`src/rtl/branch_resolve_pipe_pkg.sv`:
```
// Shared definitions for the branch resolution pipe: op codes, S1 control payload, sign-extend helper.
package br_pkg;

  typedef logic [2:0] br_op_t;

  localparam br_op_t BR_EQZ = 3'd0;
  localparam br_op_t BR_NEZ = 3'd1;
  localparam br_op_t BR_LTZ = 3'd2;
  localparam br_op_t BR_GEZ = 3'd3;
  localparam br_op_t BR_JMP = 3'd4;
  localparam br_op_t BR_JR  = 3'd5;

  // Width-independent part of the S1 payload; the wide fields live in the top.
  typedef struct packed {
    br_op_t op;
    logic   pred_tkn;
  } br_s1_ctl_t;

  // Sign-extend the low w bits of v to 32 bits; callers truncate to their width.
  function automatic logic [31:0] sext(input logic [31:0] v, input int unsigned w);
    logic [31:0] r;
    r = v;
    for (int unsigned i = 0; i < 32; i++)
      if (i >= w) r[i] = v[w-1];
    return r;
  endfunction

endpackage

```
`src/rtl/branch_resolve_pipe_if.sv`:
```
// Request/result handshake bundle for branch_resolve_pipe.
interface branch_resolve_pipe_if #(
  parameter int unsigned WIDTH = 16,
  parameter int unsigned IMM_W = 11
);
  import br_pkg::*;

  logic             in_valid;
  logic             in_ready;
  br_op_t           in_op;
  logic [WIDTH-1:0] in_rs;
  logic [WIDTH-1:0] in_pc;
  logic [IMM_W-1:0] in_imm;
  logic             in_pred_tkn;
  logic [WIDTH-1:0] in_pred_tgt;
  logic             out_valid;
  logic             out_ready;
  logic             out_taken;
  logic [WIDTH-1:0] out_tgt;
  logic             out_mispred;
  logic             out_err;

  modport master (
    output in_valid, in_op, in_rs, in_pc, in_imm, in_pred_tkn, in_pred_tgt, out_ready,
    input  in_ready, out_valid, out_taken, out_tgt, out_mispred, out_err
  );

  modport slave (
    input  in_valid, in_op, in_rs, in_pc, in_imm, in_pred_tkn, in_pred_tgt, out_ready,
    output in_ready, out_valid, out_taken, out_tgt, out_mispred, out_err
  );
endinterface

```
`src/rtl/branch_resolve_pipe_stage.sv`:
```
// Generic elastic register stage: valid/ready, flush, async active-low reset.
module br_pipe_stage #(
  parameter int unsigned W = 8
) (
  input  logic         clk,
  input  logic         rst_n,
  input  logic         flush,
  input  logic         in_valid,
  output logic         in_ready,
  input  logic [W-1:0] in_data,
  output logic         out_valid,
  input  logic         out_ready,
  output logic [W-1:0] out_data
);

  assign in_ready = !out_valid || out_ready;

  always_ff @(posedge clk or negedge rst_n) begin
    if (!rst_n) begin
      out_valid <= 1'b0;
      out_data  <= '0;
    end else if (flush) begin
      out_valid <= 1'b0;
    end else if (in_ready) begin
      out_valid <= in_valid;
      if (in_valid) out_data <= in_data;
    end
  end

endmodule

```
`src/rtl/branch_resolve_pipe.sv`:
```
// Two-stage pipelined branch/jump resolution unit.
// Optional BRANCH_STATS_EN adds saturating branch/taken/mispredict counters.
module branch_resolve_pipe
  import br_pkg::*;
#(
  parameter int unsigned WIDTH       = 16,
  parameter int unsigned IMM_W       = 11,
  parameter int unsigned INSTR_BYTES = 2,
  parameter int unsigned STAT_W      = 16
) (
  input  logic               clk,
  input  logic               rst_n,
  input  logic               flush,
  branch_resolve_pipe_if.slave bus
`ifdef BRANCH_STATS_EN
  ,
  input  logic               stat_clr,
  output logic [STAT_W-1:0]  stat_br,
  output logic [STAT_W-1:0]  stat_tkn,
  output logic [STAT_W-1:0]  stat_mis
`endif
);

  typedef struct packed {
    br_s1_ctl_t       ctl;
    logic [WIDTH-1:0] rs;
    logic [WIDTH-1:0] pc;
    logic [WIDTH-1:0] pred_tgt;
    logic [IMM_W-1:0] imm;
  } s1_t;

  typedef struct packed {
    logic             taken;
    logic             mispred;
    logic             err;
    logic [WIDTH-1:0] tgt;
  } s2_t;

  s1_t              s1_in, s1_q;
  s2_t              s2_in, s2_q;
  logic             s1_v, s2_ready;
  logic [WIDTH-1:0] imm_x, fall;

  always_comb begin
    s1_in.ctl.op       = bus.in_op;
    s1_in.ctl.pred_tkn = bus.in_pred_tkn;
    s1_in.rs           = bus.in_rs;
    s1_in.pc           = bus.in_pc;
    s1_in.pred_tgt     = bus.in_pred_tgt;
    s1_in.imm          = bus.in_imm;
  end

  br_pipe_stage #(.W($bits(s1_t))) u_s1 (
    .clk       (clk),
    .rst_n     (rst_n),
    .flush     (flush),
    .in_valid  (bus.in_valid),
    .in_ready  (bus.in_ready),
    .in_data   (s1_in),
    .out_valid (s1_v),
    .out_ready (s2_ready),
    .out_data  (s1_q)
  );

  always_comb begin
    imm_x = WIDTH'(sext(32'(s1_q.imm), IMM_W));
    fall  = s1_q.pc + WIDTH'(INSTR_BYTES);
    s2_in = '0;
    s2_in.tgt = s1_q.pc + imm_x;
    case (s1_q.ctl.op)
      BR_EQZ:  s2_in.taken = (s1_q.rs == '0);
      BR_NEZ:  s2_in.taken = (s1_q.rs != '0);
      BR_LTZ:  s2_in.taken = s1_q.rs[WIDTH-1];
      BR_GEZ:  s2_in.taken = !s1_q.rs[WIDTH-1];
      BR_JMP:  s2_in.taken = 1'b1;
      BR_JR: begin
        s2_in.taken = 1'b1;
        s2_in.tgt   = s1_q.rs + imm_x;
      end
      default: s2_in.err = 1'b1;
    endcase
    if (!s2_in.taken) s2_in.tgt = fall;
    s2_in.mispred = !s2_in.err &&
                    ((s2_in.taken != s1_q.ctl.pred_tkn) ||
                     (s2_in.taken && s1_q.ctl.pred_tkn && (s2_in.tgt != s1_q.pred_tgt)));
  end

  br_pipe_stage #(.W($bits(s2_t))) u_s2 (
    .clk       (clk),
    .rst_n     (rst_n),
    .flush     (flush),
    .in_valid  (s1_v),
    .in_ready  (s2_ready),
    .in_data   (s2_in),
    .out_valid (bus.out_valid),
    .out_ready (bus.out_ready),
    .out_data  (s2_q)
  );

  assign bus.out_taken   = s2_q.taken;
  assign bus.out_mispred = s2_q.mispred;
  assign bus.out_err     = s2_q.err;
  assign bus.out_tgt     = s2_q.tgt;

`ifdef BRANCH_STATS_EN
  logic hs;
  // A result leaving in a flush cycle belongs to the killed stream and is not counted.
  assign hs = bus.out_valid && bus.out_ready && !flush;

  always_ff @(posedge clk or negedge rst_n) begin
    if (!rst_n) begin
      stat_br  <= '0;
      stat_tkn <= '0;
      stat_mis <= '0;
    end else if (stat_clr) begin
      stat_br  <= '0;
      stat_tkn <= '0;
      stat_mis <= '0;
    end else if (hs) begin
      if (!s2_q.err && (stat_br != '1))  stat_br  <= stat_br + 1'b1;
      if (s2_q.taken && (stat_tkn != '1)) stat_tkn <= stat_tkn + 1'b1;
      if (s2_q.mispred && (stat_mis != '1)) stat_mis <= stat_mis + 1'b1;
    end
  end
`endif

endmodule

```
`src/flat_wrapper.sv`:
```
// flat-port wrapper written by rule: the top's interface ports become plain ports
module branch_resolve_pipe_flat import br_pkg::*;
#(
  parameter int unsigned WIDTH       = 16,
  parameter int unsigned IMM_W       = 11,
  parameter int unsigned INSTR_BYTES = 2,
  parameter int unsigned STAT_W      = 16
)
  (clk, rst_n, flush, bus_in_valid, bus_in_op, bus_in_rs, bus_in_pc, bus_in_imm, bus_in_pred_tkn, bus_in_pred_tgt, bus_out_ready, bus_in_ready, bus_out_valid, bus_out_taken, bus_out_tgt, bus_out_mispred, bus_out_err);
  branch_resolve_pipe_if #(.WIDTH(WIDTH), .IMM_W(IMM_W)) bus_i ();
  input  logic clk;
  input  logic rst_n;
  input  logic flush;
  input wire logic [$bits(bus_i.in_valid)-1:0] bus_in_valid;
  input wire logic [$bits(bus_i.in_op)-1:0] bus_in_op;
  input wire logic [$bits(bus_i.in_rs)-1:0] bus_in_rs;
  input wire logic [$bits(bus_i.in_pc)-1:0] bus_in_pc;
  input wire logic [$bits(bus_i.in_imm)-1:0] bus_in_imm;
  input wire logic [$bits(bus_i.in_pred_tkn)-1:0] bus_in_pred_tkn;
  input wire logic [$bits(bus_i.in_pred_tgt)-1:0] bus_in_pred_tgt;
  input wire logic [$bits(bus_i.out_ready)-1:0] bus_out_ready;
  output wire logic [$bits(bus_i.in_ready)-1:0] bus_in_ready;
  output wire logic [$bits(bus_i.out_valid)-1:0] bus_out_valid;
  output wire logic [$bits(bus_i.out_taken)-1:0] bus_out_taken;
  output wire logic [$bits(bus_i.out_tgt)-1:0] bus_out_tgt;
  output wire logic [$bits(bus_i.out_mispred)-1:0] bus_out_mispred;
  output wire logic [$bits(bus_i.out_err)-1:0] bus_out_err;
  assign bus_i.in_valid = bus_in_valid;
  assign bus_i.in_op = bus_in_op;
  assign bus_i.in_rs = bus_in_rs;
  assign bus_i.in_pc = bus_in_pc;
  assign bus_i.in_imm = bus_in_imm;
  assign bus_i.in_pred_tkn = bus_in_pred_tkn;
  assign bus_i.in_pred_tgt = bus_in_pred_tgt;
  assign bus_i.out_ready = bus_out_ready;
  assign bus_in_ready = bus_i.in_ready;
  assign bus_out_valid = bus_i.out_valid;
  assign bus_out_taken = bus_i.out_taken;
  assign bus_out_tgt = bus_i.out_tgt;
  assign bus_out_mispred = bus_i.out_mispred;
  assign bus_out_err = bus_i.out_err;
  branch_resolve_pipe #(.WIDTH(WIDTH), .IMM_W(IMM_W), .INSTR_BYTES(INSTR_BYTES), .STAT_W(STAT_W)) u_core (.clk(clk), .rst_n(rst_n), .flush(flush), .bus(bus_i));
endmodule
```
`config.mk`:
```
export PLATFORM = asap7
export DESIGN_NAME = branch_resolve_pipe_flat
export DESIGN_NICKNAME = d
export VERILOG_FILES = /design/src/rtl/branch_resolve_pipe_pkg.sv /design/src/rtl/branch_resolve_pipe_if.sv /design/src/rtl/branch_resolve_pipe_stage.sv /design/src/rtl/branch_resolve_pipe.sv /design/src/flat_wrapper.sv
export SDC_FILE = /design/constraint.sdc
export NUM_CORES = 1
export LEC_CHECK = 0
export BUFFER_PORTS_ARGS = -buffer_cell BUFx2_ASAP7_75t_R
export CORE_MARGIN = 1
export CORE_UTILIZATION = 55
export CORNER = BC
export CTS_CLUSTER_DIAMETER = 40
export DETAILED_ROUTE_END_ITERATION = 16
export PLACE_DENSITY = 0.74
export SLEW_MARGIN = 20
export SYNTH_ARGS = -nofsm -noshare
export SYNTH_HDL_FRONTEND = slang
export SYNTH_HIERARCHICAL = 1
export SYNTH_MINIMUM_KEEP_SIZE = 0
export SYNTH_SLANG_ARGS = --single-unit
```
`constraint.sdc`:
```
# times in ps, capacitances in fF
create_clock -name clk -period 680 [get_ports clk]
set_clock_uncertainty 10 [all_clocks]
set_input_delay 0 -clock clk [delete_from_list [all_inputs] [get_ports clk]]
set_output_delay 0 -clock clk [all_outputs]
set_load 0.5 [all_outputs]
```
==> out/metrics.yaml, run 1 <==
report.final.hold_viol_count: 0
period_needed_ps: 496.1
die_width_um: 16.19
top_level_ports: 89
synth.yosys.seq_area_share_pct: 28.73
end_kind: "register"
cts.sinks: 84
grt_setup_unrepaired: "no"
max-clock-path-buffers: 2
post-place-cells: 1065
drtAntennaViolNets: 0
gr-usage-all-layers_pct: 12.15
viasPerCell: 7.353
cts-buffers-inserted: 9
average_cell_area_after_synthesis_um2: 0.1304
timing.fmax_ghz: 2.016
cp_data_arrival_time_ps: 531
route.detailed.wl_per_inst_um: 2.018
layout.cells.most_common_list: "352 x BUFx2_ASAP7_75t_R, 115 x AND4x1_ASAP7_75t_R, 112 x INVx1_ASAP7_75t_R"
commonest_non_fill_non_tap_cell_in_the_layout: "BUFx2_ASAP7_75t_R"
finish.cell_count_without_fillers: 1344
vias: 9882
synthToLayoutAreaGrowth_pct: 24.60
drv_cap: 0
fraction_of_final_layout_cells_sized_beyond_drive_strength_1_pct: 47.90
die_height_um: 16.19
post_synth_inst_count: 850
start_util_pct: 55.79
grt_pass1_vias: 8615
finish.net_count: 1305
drtPass1Iterations: 4
timing.reg2reg.setup_slack_ps: 184
timing.critical_path.from_type: "register"
relSlewSlack_pct: 36.42
most_frequently_used_flop_master_after_synthesis: "DFFASRHQNx1_ASAP7_75t_R"
timing.final.max_slew_violations: 0
overflow: 0
placed_cell_area_um2: 117.3
insertion_delay_of_the_later_clocked_pin_in_the_worst_skew_pair_ps: 50
die_area_um2: 262.2
ys_seq_elements: 84
power.static_leakage_uw: 0.07553
drtIter0Drc: 197
synthArstFlopShare_pct: 100.0
powerDensity_nw_per_um2: 5802
synth_area_um2: 110.8
yosys_warnings: 35
post-route-drc-count: 0
final_cell_area_um2: 138.1
synth_cell_types: 46
core-area_um2: 198.6
numPortBuffers: 88
critPathKind: "register to register"
cell_at_the_root_of_the_clock_tree: "BUFx4_ASAP7_75t_R"
grt_max_degree: 67
data_required_critical_path_ps: 715
worstPathMaxFanout: 31
placement_rows: 52
clock_tree.htree_level_count: 3
setup_total_negative_slack_ps: 0
antenna_cells: 0
dp_hpwl_um: 1765
place.gp.congestion: 0.5823
grt_first_pass_wirelength_um: 4166
post-route-util_pct: 69.52
min_path_type: "input port to register"
postRouteWirelength_um: 2712
outcome: "complete, no violations"
vdd.ir_drop.worst_v: 0.001737
clkSlewWorstSetupHoldPaths_ps: 21
final-setup-viol-count: 0
finalCritPeriodShare_pct: 72.96
cts_tree: "done"
worst_slew_pin_tran_ps: 203.5
==> worst paths after layout <==
kind,start,end,cells past startpoint
setup / recovery,u_core/u_s1/out_data[61]$_DFFE_PN0P_,u_core/u_s2/out_data[17]$_DFFE_PN0P_,14
hold / removal,bus_out_ready,u_core/u_s2/out_valid$_DFFE_PN0P_,6
setup reg to reg,u_core/u_s1/out_data[61]$_DFFE_PN0P_,u_core/u_s2/out_data[17]$_DFFE_PN0P_,14
hold reg to reg,u_core/u_s2/out_data[13]$_DFFE_PN0P_,u_core/u_s2/out_data[13]$_DFFE_PN0P_,2
max in group asynchronous,rst_n,u_core/u_s1/out_data[23]$_DFFE_PN0P_,6
min in group asynchronous,rst_n,u_core/u_s1/out_data[5]$_DFFE_PN0P_,6
==> cells in the mapped netlist, drive strengths merged (12+ instances only) <==
library cell / instances / area [um^2]
AOI21: 12 / 1.400
BUF: 65 / 7.071
OR4: 29 / 2.960
AND2: 35 / 3.062
NAND2: 24 / 2.100
AND3: 20 / 1.750
OA21: 13 / 1.327
INV: 116 / 5.234
OA31: 19 / 4.155
AND5: 12 / 1.400
NOR2: 36 / 3.149
AO21: 102 / 9.944
AND4: 115 / 11.74
DFFASRHQN: 84 / 31.84
XNOR2: 21 / 3.368
OR5: 13 / 1.516
OR3: 31 / 2.712
OR2: 15 / 1.487
XOR2: 13 / 2.085
==> worst max-delay path, stage by stage (launching register included) <==
cell and delay (ps):
DFFASRHQNx1_ASAP7_75t_R 43, INVx1_ASAP7_75t_R 7, BUFx3_ASAP7_75t_R 33, INVx2_ASAP7_75t_R 54, AOI211x1_ASAP7_75t_R 54, OR3x1_ASAP7_75t_R 70, BUFx3_ASAP7_75t_R 44, OR4x1_ASAP7_75t_R 31
AND2x2_ASAP7_75t_R 14, OA211x2_ASAP7_75t_R 27, AO211x2_ASAP7_75t_R 17, OR5x1_ASAP7_75t_R 31, AND2x2_ASAP7_75t_R 15, AND4x1_ASAP7_75t_R 12, AO21x1_ASAP7_75t_R 16
==> metal layers <==
metal	vias up	GRT usage [%]	share of wire, %	wire length, um
M7	-	0	0	0
M6	0	0	0	0
M5	0	2.917	2.4	64
M4	59	2.256	10	280
M3	706	25.11	51	1373
M2	5354	28.82	37	994
M1	3763	-	-	-
==> kinds of logic (layout without fill, tap and decap cells) <==
kind of cell	count (synthesis)	after routing	synth area share (%)
simple gates	345	345	31.17
buf+inv	181	489	11.10
flops	84	84	28.73
other cells	2	84	0.07894
compound gates	200	200	23.46
fa+ha+maj	4	4	0.5394
xor+xnor	34	34	4.920
==> state kept, by name, summed over array words and instances (netlist names) <==
register               cells
u_core/u_s1/out_valid      1
u_core/u_s2/out_data      19
u_core/u_s1/out_data      63
u_core/u_s2/out_valid      1
==> power breakdown <==
part,internal (uW),switching [uW]
logic,237,247
registers,194,9.95
clock network,43.2,69.7
total,474,327
==> timing repair <==
item	4_1_cts	5_1_grt
resized for setup	0	0
hold buffers	217	47
setup endpoints to repair	0	0
setup buffers	0	0
hold endpoints to repair	119	33
==> through the flow <==
| stage | hold slack (ps) | worst slack (ps) | power [uW] |
|---|---|---|---|
| CTS | -39.02 | 195.1 | 787.8 |
| detailed placement | 8.283 | 200.1 | 643.3 |
| floorplan | -26.90 | 253.4 | 595.3 |
| global route | 3.154 | 173.4 | 826.4 |
| global placement | 8.319 | 201.8 | 639.9 |
| finish | 5.017 | 183.9 | 801.2 |
==> cell type report <==
class / instances / area [um^2]
clock buffer: 10 / 1.094
clock inverter: 5 / 0.4374
inverter: 116 / 5.234
tap: 104 / 3.033
sequential: 84 / 31.84
tie: 84 / 3.674
fill: 1022 / 60.55
multi-input combinational: 583 / 66.59
timing repair buffer: 358 / 26.19
Note: power is estimated with default switching activity, not from simulation.
==> run 2: changes to the inputs <==
- clock period: 680 -> 490 ps (I/O delays scaled with it)
==> out/metrics.yaml, run 2 (synthesis gave the netlist of run 1 again) <==
outcome: "finished, violations left"
failed_checks: "negative hold slack"
finalCritPeriodShare_pct: 91.36
cts-buffers-inserted: 9
grt_first_pass_wirelength_um: 4231
timing.critical_path.from_type: "register"
placement_rows: 52
insertion_delay_of_the_later_clocked_pin_in_the_worst_skew_pair_ps: 50
cpPeakStageDelay_ps: 53
fraction_of_final_layout_cells_sized_beyond_drive_strength_1_pct: 48.24
drtPass1Iterations: 4
grt_max_degree: 67
clkSlewWorstSetupHoldPaths_ps: 21
report.final.hold_viol_count: 8
die_width_um: 16.19
whs_ps: -0.4072
synthToLayoutAreaGrowth_pct: 25.27
vdd.ir_drop.worst_v: 0.002595
finish.net_count: 1312
grt_setup_unrepaired: "no"
gr-usage-all-layers_pct: 12.38
core-area_um2: 198.6
period_needed_ps: 447.7
preCtsSetupSlack_ps: 50.96
route.detailed.wl_per_inst_um: 2.035
drtIter0Drc: 343
viasPerCell: 7.280
drv_cap: 0
dp_hpwl_um: 1794
end_kind: "register"
numPortBuffers: 88
register_with_the_highest_flop_count: "u_core/u_s1/out_data"
rr_startpoint: "u_core/u_s1/out_data[62]$_DFFE_PN0P_"
data_required_critical_path_ps: 525
place.gp.congestion: 0.5891
die_area_um2: 262.2
r2r_worst_path_depth: 16
min_path_type: "input port to asynchronous set/reset pin"
antenna_cells: 0
die_height_um: 16.19
timing.fmax_ghz: 2.234
worstPathCellList: "INVx1 -> INVx1 -> OA31x2 -> NOR2x1 -> FAx1 -> XNOR2x2 -> XNOR2x2 -> OR4x1 -> OA21x2 -> XOR2x2 -> OR5x1 -> OR4x1 -> OR5x1 -> AND2x2 -> AND4x1 -> AO21x1"
cts-resized-gates: 0
commonest_non_fill_non_tap_cell_in_the_layout: "BUFx2_ASAP7_75t_R"
worstReg2RegEnd: "u_core/u_s2/out_data[17]$_DFFE_PN0P_"
cp_num_buf_inv: 2
powerDensity_nw_per_um2: 8070
timing.final.max_slew_violations: 0
cts_setup_buffers: 0
post-route-drc-count: 0
overflow: 0
area_taken_by_multi_input_logic_gates_um2: 66.59
final-setup-viol-count: 0
m3RoutedLength_um: 1405
top_level_ports: 89
largest_register_ff_count: 63
setup_total_negative_slack_ps: 0
seqCellArea_um2: 31.84
worst_slew_pin_tran_ps: 208.9
postRouteWirelength_um: 2751
cell_at_the_root_of_the_clock_tree: "BUFx4_ASAP7_75t_R"
cp_data_arrival_time_ps: 483
drtAntennaViolNets: 0
critPathKind: "register to register"
start_util_pct: 55.79
final_critical_path_setup_slack_ps: 42.31
grt_pass1_vias: 8650
timing.reg2reg.setup_slack_ps: 42
max-clock-path-buffers: 2
layout.cells.most_common_list: "353 x BUFx2_ASAP7_75t_R, 115 x AND4x1_ASAP7_75t_R, 112 x INVx1_ASAP7_75t_R"
cell_class_contributing_the_biggest_share_of_worst_path_delay: "simple AND/OR/NAND/NOR gates"
clock_tree.htree_level_count: 3
worstPathMaxFanout: 18
wl_m4_um: 318
detail_route.wirelength.m2_um: 967
cts.sinks: 84
power.static_leakage_uw: 0.07619
largest_registers: "u_core/u_s1/out_data (63), u_core/u_s2/out_data (19)"
vias: 9842
timing.critical_path.slowest_stage_cell: "INVx1_ASAP7_75t_R"
cts_tree: "done"
relSlewSlack_pct: 34.73
layout.filler_cells: 974
run 2: cell types whose count changed in the layout (fill, tap and decap cells not counted), sizes merged:
cell,before,now
BUF,368,376
run 2: area by class of cell:
type	instances	share of cell area, %
clock buffers	11	0.8402
clock inverters	5	0.3151
inverters	116	3.770
multi-input cells	583	47.96
flip-flops and latches	84	22.94
well taps	104	2.184
tie cells	84	2.646
repair buffers	365	19.34
run 2: timing repair:
item                                    CTS  global route
endpoints found under the setup margin    0             0
hold buffers                            219            45
hold endpoints to repair                119            13
run 2: layer usage:
| layer | share of wire, % | up-vias | GRT usage [%] |
|---|---|---|---|
| M1 | - | 3778 | - |
| M2 | 35 | 5291 | 28.80 |
| M3 | 51 | 699 | 25.74 |
| M4 | 12 | 74 | 3.167 |
| M5 | 2.2 | 0 | 2.451 |
| M6 | 0 | 0 | 0 |
| M7 | 0 | - | 0 |
run 2: how the worst max path moves through the flow:
stage	slack, ps	to	from	cells past startpoint
5_1_grt	32	u_core/u_s2/out_data[17]$_DFFE_PN0P_	u_core/u_s1/out_data[62]$_DFFE_PN0P_	16
3_5_place_dp	51	u_core/u_s2/out_data[17]$_DFFE_PN0P_	u_core/u_s1/out_data[62]$_DFFE_PN0P_	16
2_1_floorplan	63	u_core/u_s2/out_data[17]$_DFFE_PN0P_	u_core/u_s1/out_data[60]$_DFFE_PN0P_	17
3_3_place_gp	54	u_core/u_s2/out_data[17]$_DFFE_PN0P_	u_core/u_s1/out_data[62]$_DFFE_PN0P_	16
4_1_cts	47	u_core/u_s2/out_data[17]$_DFFE_PN0P_	u_core/u_s1/out_data[62]$_DFFE_PN0P_	16
6_report	42	u_core/u_s2/out_data[17]$_DFFE_PN0P_	u_core/u_s1/out_data[62]$_DFFE_PN0P_	16
run 2: per-stage QoR:
| step | power (uW) | std cells | util [%] | area, um^2 |
|---|---|---|---|---|
| floorplan | 826.2 | 932 | - | 114.4 |
| global placement | 894.5 | 1072 | 59.40 | 118.0 |
| detailed placement | 898.9 | 1072 | 59.40 | 118.0 |
| CTS | 1102 | 1307 | 68.24 | 135.6 |
| global route | 1156 | 1352 | 69.89 | 138.8 |
| finish | 1120 | 1352 | 69.89 | 138.8 |
run 2: worst min-delay path, delay by kind of cell:
family | cells | cell delay (ps)
buffers and inverters | 5 | 88
run 2: power by group:
part	total [uW]	internal, uW	switching [uW]
sequential	284	270	13.9
clock	160	62.4	97.4
combinational	677	332	344
==> run 3: changes to the inputs <==
- CORE_UTILIZATION: 55 -> 40
- PLACE_DENSITY: 0.74 -> 0.57
==> out/metrics.yaml, run 3 (synthesis gave the netlist of run 1 again) <==
worstPathCellList: "INVx1 -> INVx1 -> BUFx3 -> OR3x1 -> AO21x1 -> XNOR2x2 -> AND5x1 -> AND4x1 -> OA21x2 -> OA31x2 -> AO211x2 -> OR5x1 -> AND2x2 -> AND4x1 -> AO21x1"
cpPeakStageDelay_ps: 49
placement_rows: 61
powerDensity_nw_per_um2: 8040
cts_tree: "done"
cts_setup_buffers: 0
insertion_delay_of_the_later_clocked_pin_in_the_worst_skew_pair_ps: 51
die_height_um: 18.65
timing.critical_path.from_type: "register"
dp_hpwl_um: 1975
fraction_of_final_layout_cells_sized_beyond_drive_strength_1_pct: 48.44
grt_max_degree: 67
postRouteWirelength_um: 2765
cts-buffers-inserted: 9
grtUsagem2_pct: 23.12
switchingPower_uw: 458.7
setup_total_negative_slack_ps: 0
numPortBuffers: 88
antenna_cells: 0
grt_pass1_vias: 8469
core-area_um2: 273.0
place.gp.congestion: 0.5691
critPathKind: "register to register"
grt_use_m4_pct: 2.061
finalCritPeriodShare_pct: 90.40
commonest_non_fill_non_tap_cell_in_the_layout: "BUFx2_ASAP7_75t_R"
worst_slew_pin_tran_ps: 204.5
gr-usage-all-layers_pct: 9.468
post-route-drc-count: 0
final-setup-viol-count: 0
timing.fmax_ghz: 2.258
rr_startpoint: "u_core/u_s1/out_data[60]$_DFFE_PN0P_"
largest_registers: "u_core/u_s1/out_data (63), u_core/u_s2/out_data (19)"
synthToLayoutAreaGrowth_pct: 26.17
period_needed_ps: 442.9
start_util_pct: 40.59
viasPerCell: 6.927
drtAntennaViolNets: 0
data_required_critical_path_ps: 517
largest_register_ff_count: 63
power.static_leakage_uw: 0.07655
report.final.hold_viol_count: 0
end_kind: "register"
worstReg2RegEnd: "u_core/u_s2/out_data[17]$_DFFE_PN0P_"
timing.reg2reg.setup_slack_ps: 47
finish.net_count: 1317
die_area_um2: 347.6
p_int_uw: 665.4
die_width_um: 18.65
clkSlewWorstSetupHoldPaths_ps: 21
area_taken_by_multi_input_logic_gates_um2: 66.59
worstPathMaxFanout: 13
whs_ps: 2.913
grt_util_m3_pct: 19.30
power.share.sequential_pct: 25.2
wl_m4_um: 197
cts.sinks: 84
drtPass1Iterations: 4
grt_setup_unrepaired: "no"
cell_at_the_root_of_the_clock_tree: "BUFx4_ASAP7_75t_R"
detail_route.wirelength.m2_um: 1145
top_level_ports: 89
timing.critical_path.slowest_stage_cell: "OR3x1_ASAP7_75t_R"
m3RoutedLength_um: 1372
relSlewSlack_pct: 36.10
clock_tree.htree_level_count: 3
cts.hold.buffers_added: 223
comb_power_share_pct: 60.4
vias: 9524
layout.filler_cells: 1495
min_path_type: "input port to asynchronous set/reset pin"
layout.cells.most_common_list: "355 x BUFx2_ASAP7_75t_R, 115 x AND4x1_ASAP7_75t_R, 112 x INVx1_ASAP7_75t_R"
cp_data_arrival_time_ps: 470
global_route.peak_usage_layer: "M2"
outcome: "complete, no violations"
drtIter0Drc: 231
seqCellArea_um2: 31.84
r2r_worst_path_depth: 15
cts-resized-gates: 0
timing.final.max_slew_violations: 0
max-clock-path-buffers: 2
vdd.ir_drop.worst_v: 0.003894
route.detailed.wl_per_inst_um: 2.011
drv_cap: 0
netSwitchingFraction_pct: 40.80
clock_power_share_pct: 14.4
overflow: 0
register_with_the_highest_flop_count: "u_core/u_s1/out_data"
grt_first_pass_wirelength_um: 4224
setup.worst_path.start: "u_core/u_s1/out_data[60]$_DFFE_PN0P_"
run 3: cell types whose count changed in the layout (fill, tap and decap cells not counted), sizes merged:
cell  previous run  this run
BUF            376       381
run 3: through the flow:
stage | worst slack [ps] | instance area (um^2) | total power (uW) | cells | utilization (%)
after floorplan | 63.42 | 114.4 | 826.2 | 932 | -
after global placement | 54.84 | 118.8 | 904.9 | 1093 | 43.52
after detailed placement | 53.18 | 118.8 | 906.5 | 1093 | 43.52
after CTS | 49.82 | 136.7 | 1115 | 1332 | 50.06
after global routing | 36.03 | 139.8 | 1163 | 1375 | 51.21
final | 47.05 | 139.8 | 1124 | 1375 | 51.21
run 3: area by class of cell:
type	count	share of cell area, %
well taps	122	2.544
multi-input cells	583	47.62
flip-flops and latches	84	22.77
repair buffers	370	19.54
clock inverters	5	0.3128
inverters	116	3.743
tie cells	84	2.628
clock buffers	11	0.8342
run 3: worst max-delay path: cells and delay by family (launching register included):
kind / cells / cell delay [ps]
simple gates: 6 / 165
xor+xnor: 1 / 29
buf+inv: 3 / 78
flops: 1 / 41
compound gates: 5 / 102
run 3: worst max-delay path by stage:
stage,to,slack (ps),depth (start not counted)
finish,u_core/u_s2/out_data[17]$_DFFE_PN0P_,47,15
CTS,u_core/u_s2/out_data[17]$_DFFE_PN0P_,50,15
floorplan,u_core/u_s2/out_data[17]$_DFFE_PN0P_,63,17
global route,u_core/u_s2/out_data[17]$_DFFE_PN0P_,36,15
global placement,u_core/u_s2/out_data[17]$_DFFE_PN0P_,55,15
detailed placement,u_core/u_s2/out_data[17]$_DFFE_PN0P_,53,15
run 3: power by group through the flow:
stage,logic [uW],registers (uW),clock network (uW)
after floorplan,538,288,0
after global placement,616,289,0
after detailed placement,617,290,0
after CTS,668,283,164
after global routing,708,285,171
final,679,283,162
run 3: layer usage:
metal / up-vias / part of all wire, %
M1: 3788 / -
M2: 5225 / 41
M3: 462 / 50
M4: 49 / 7.1
M5: 0 / 1.8
M6: 0 / 0
M7: - / 0
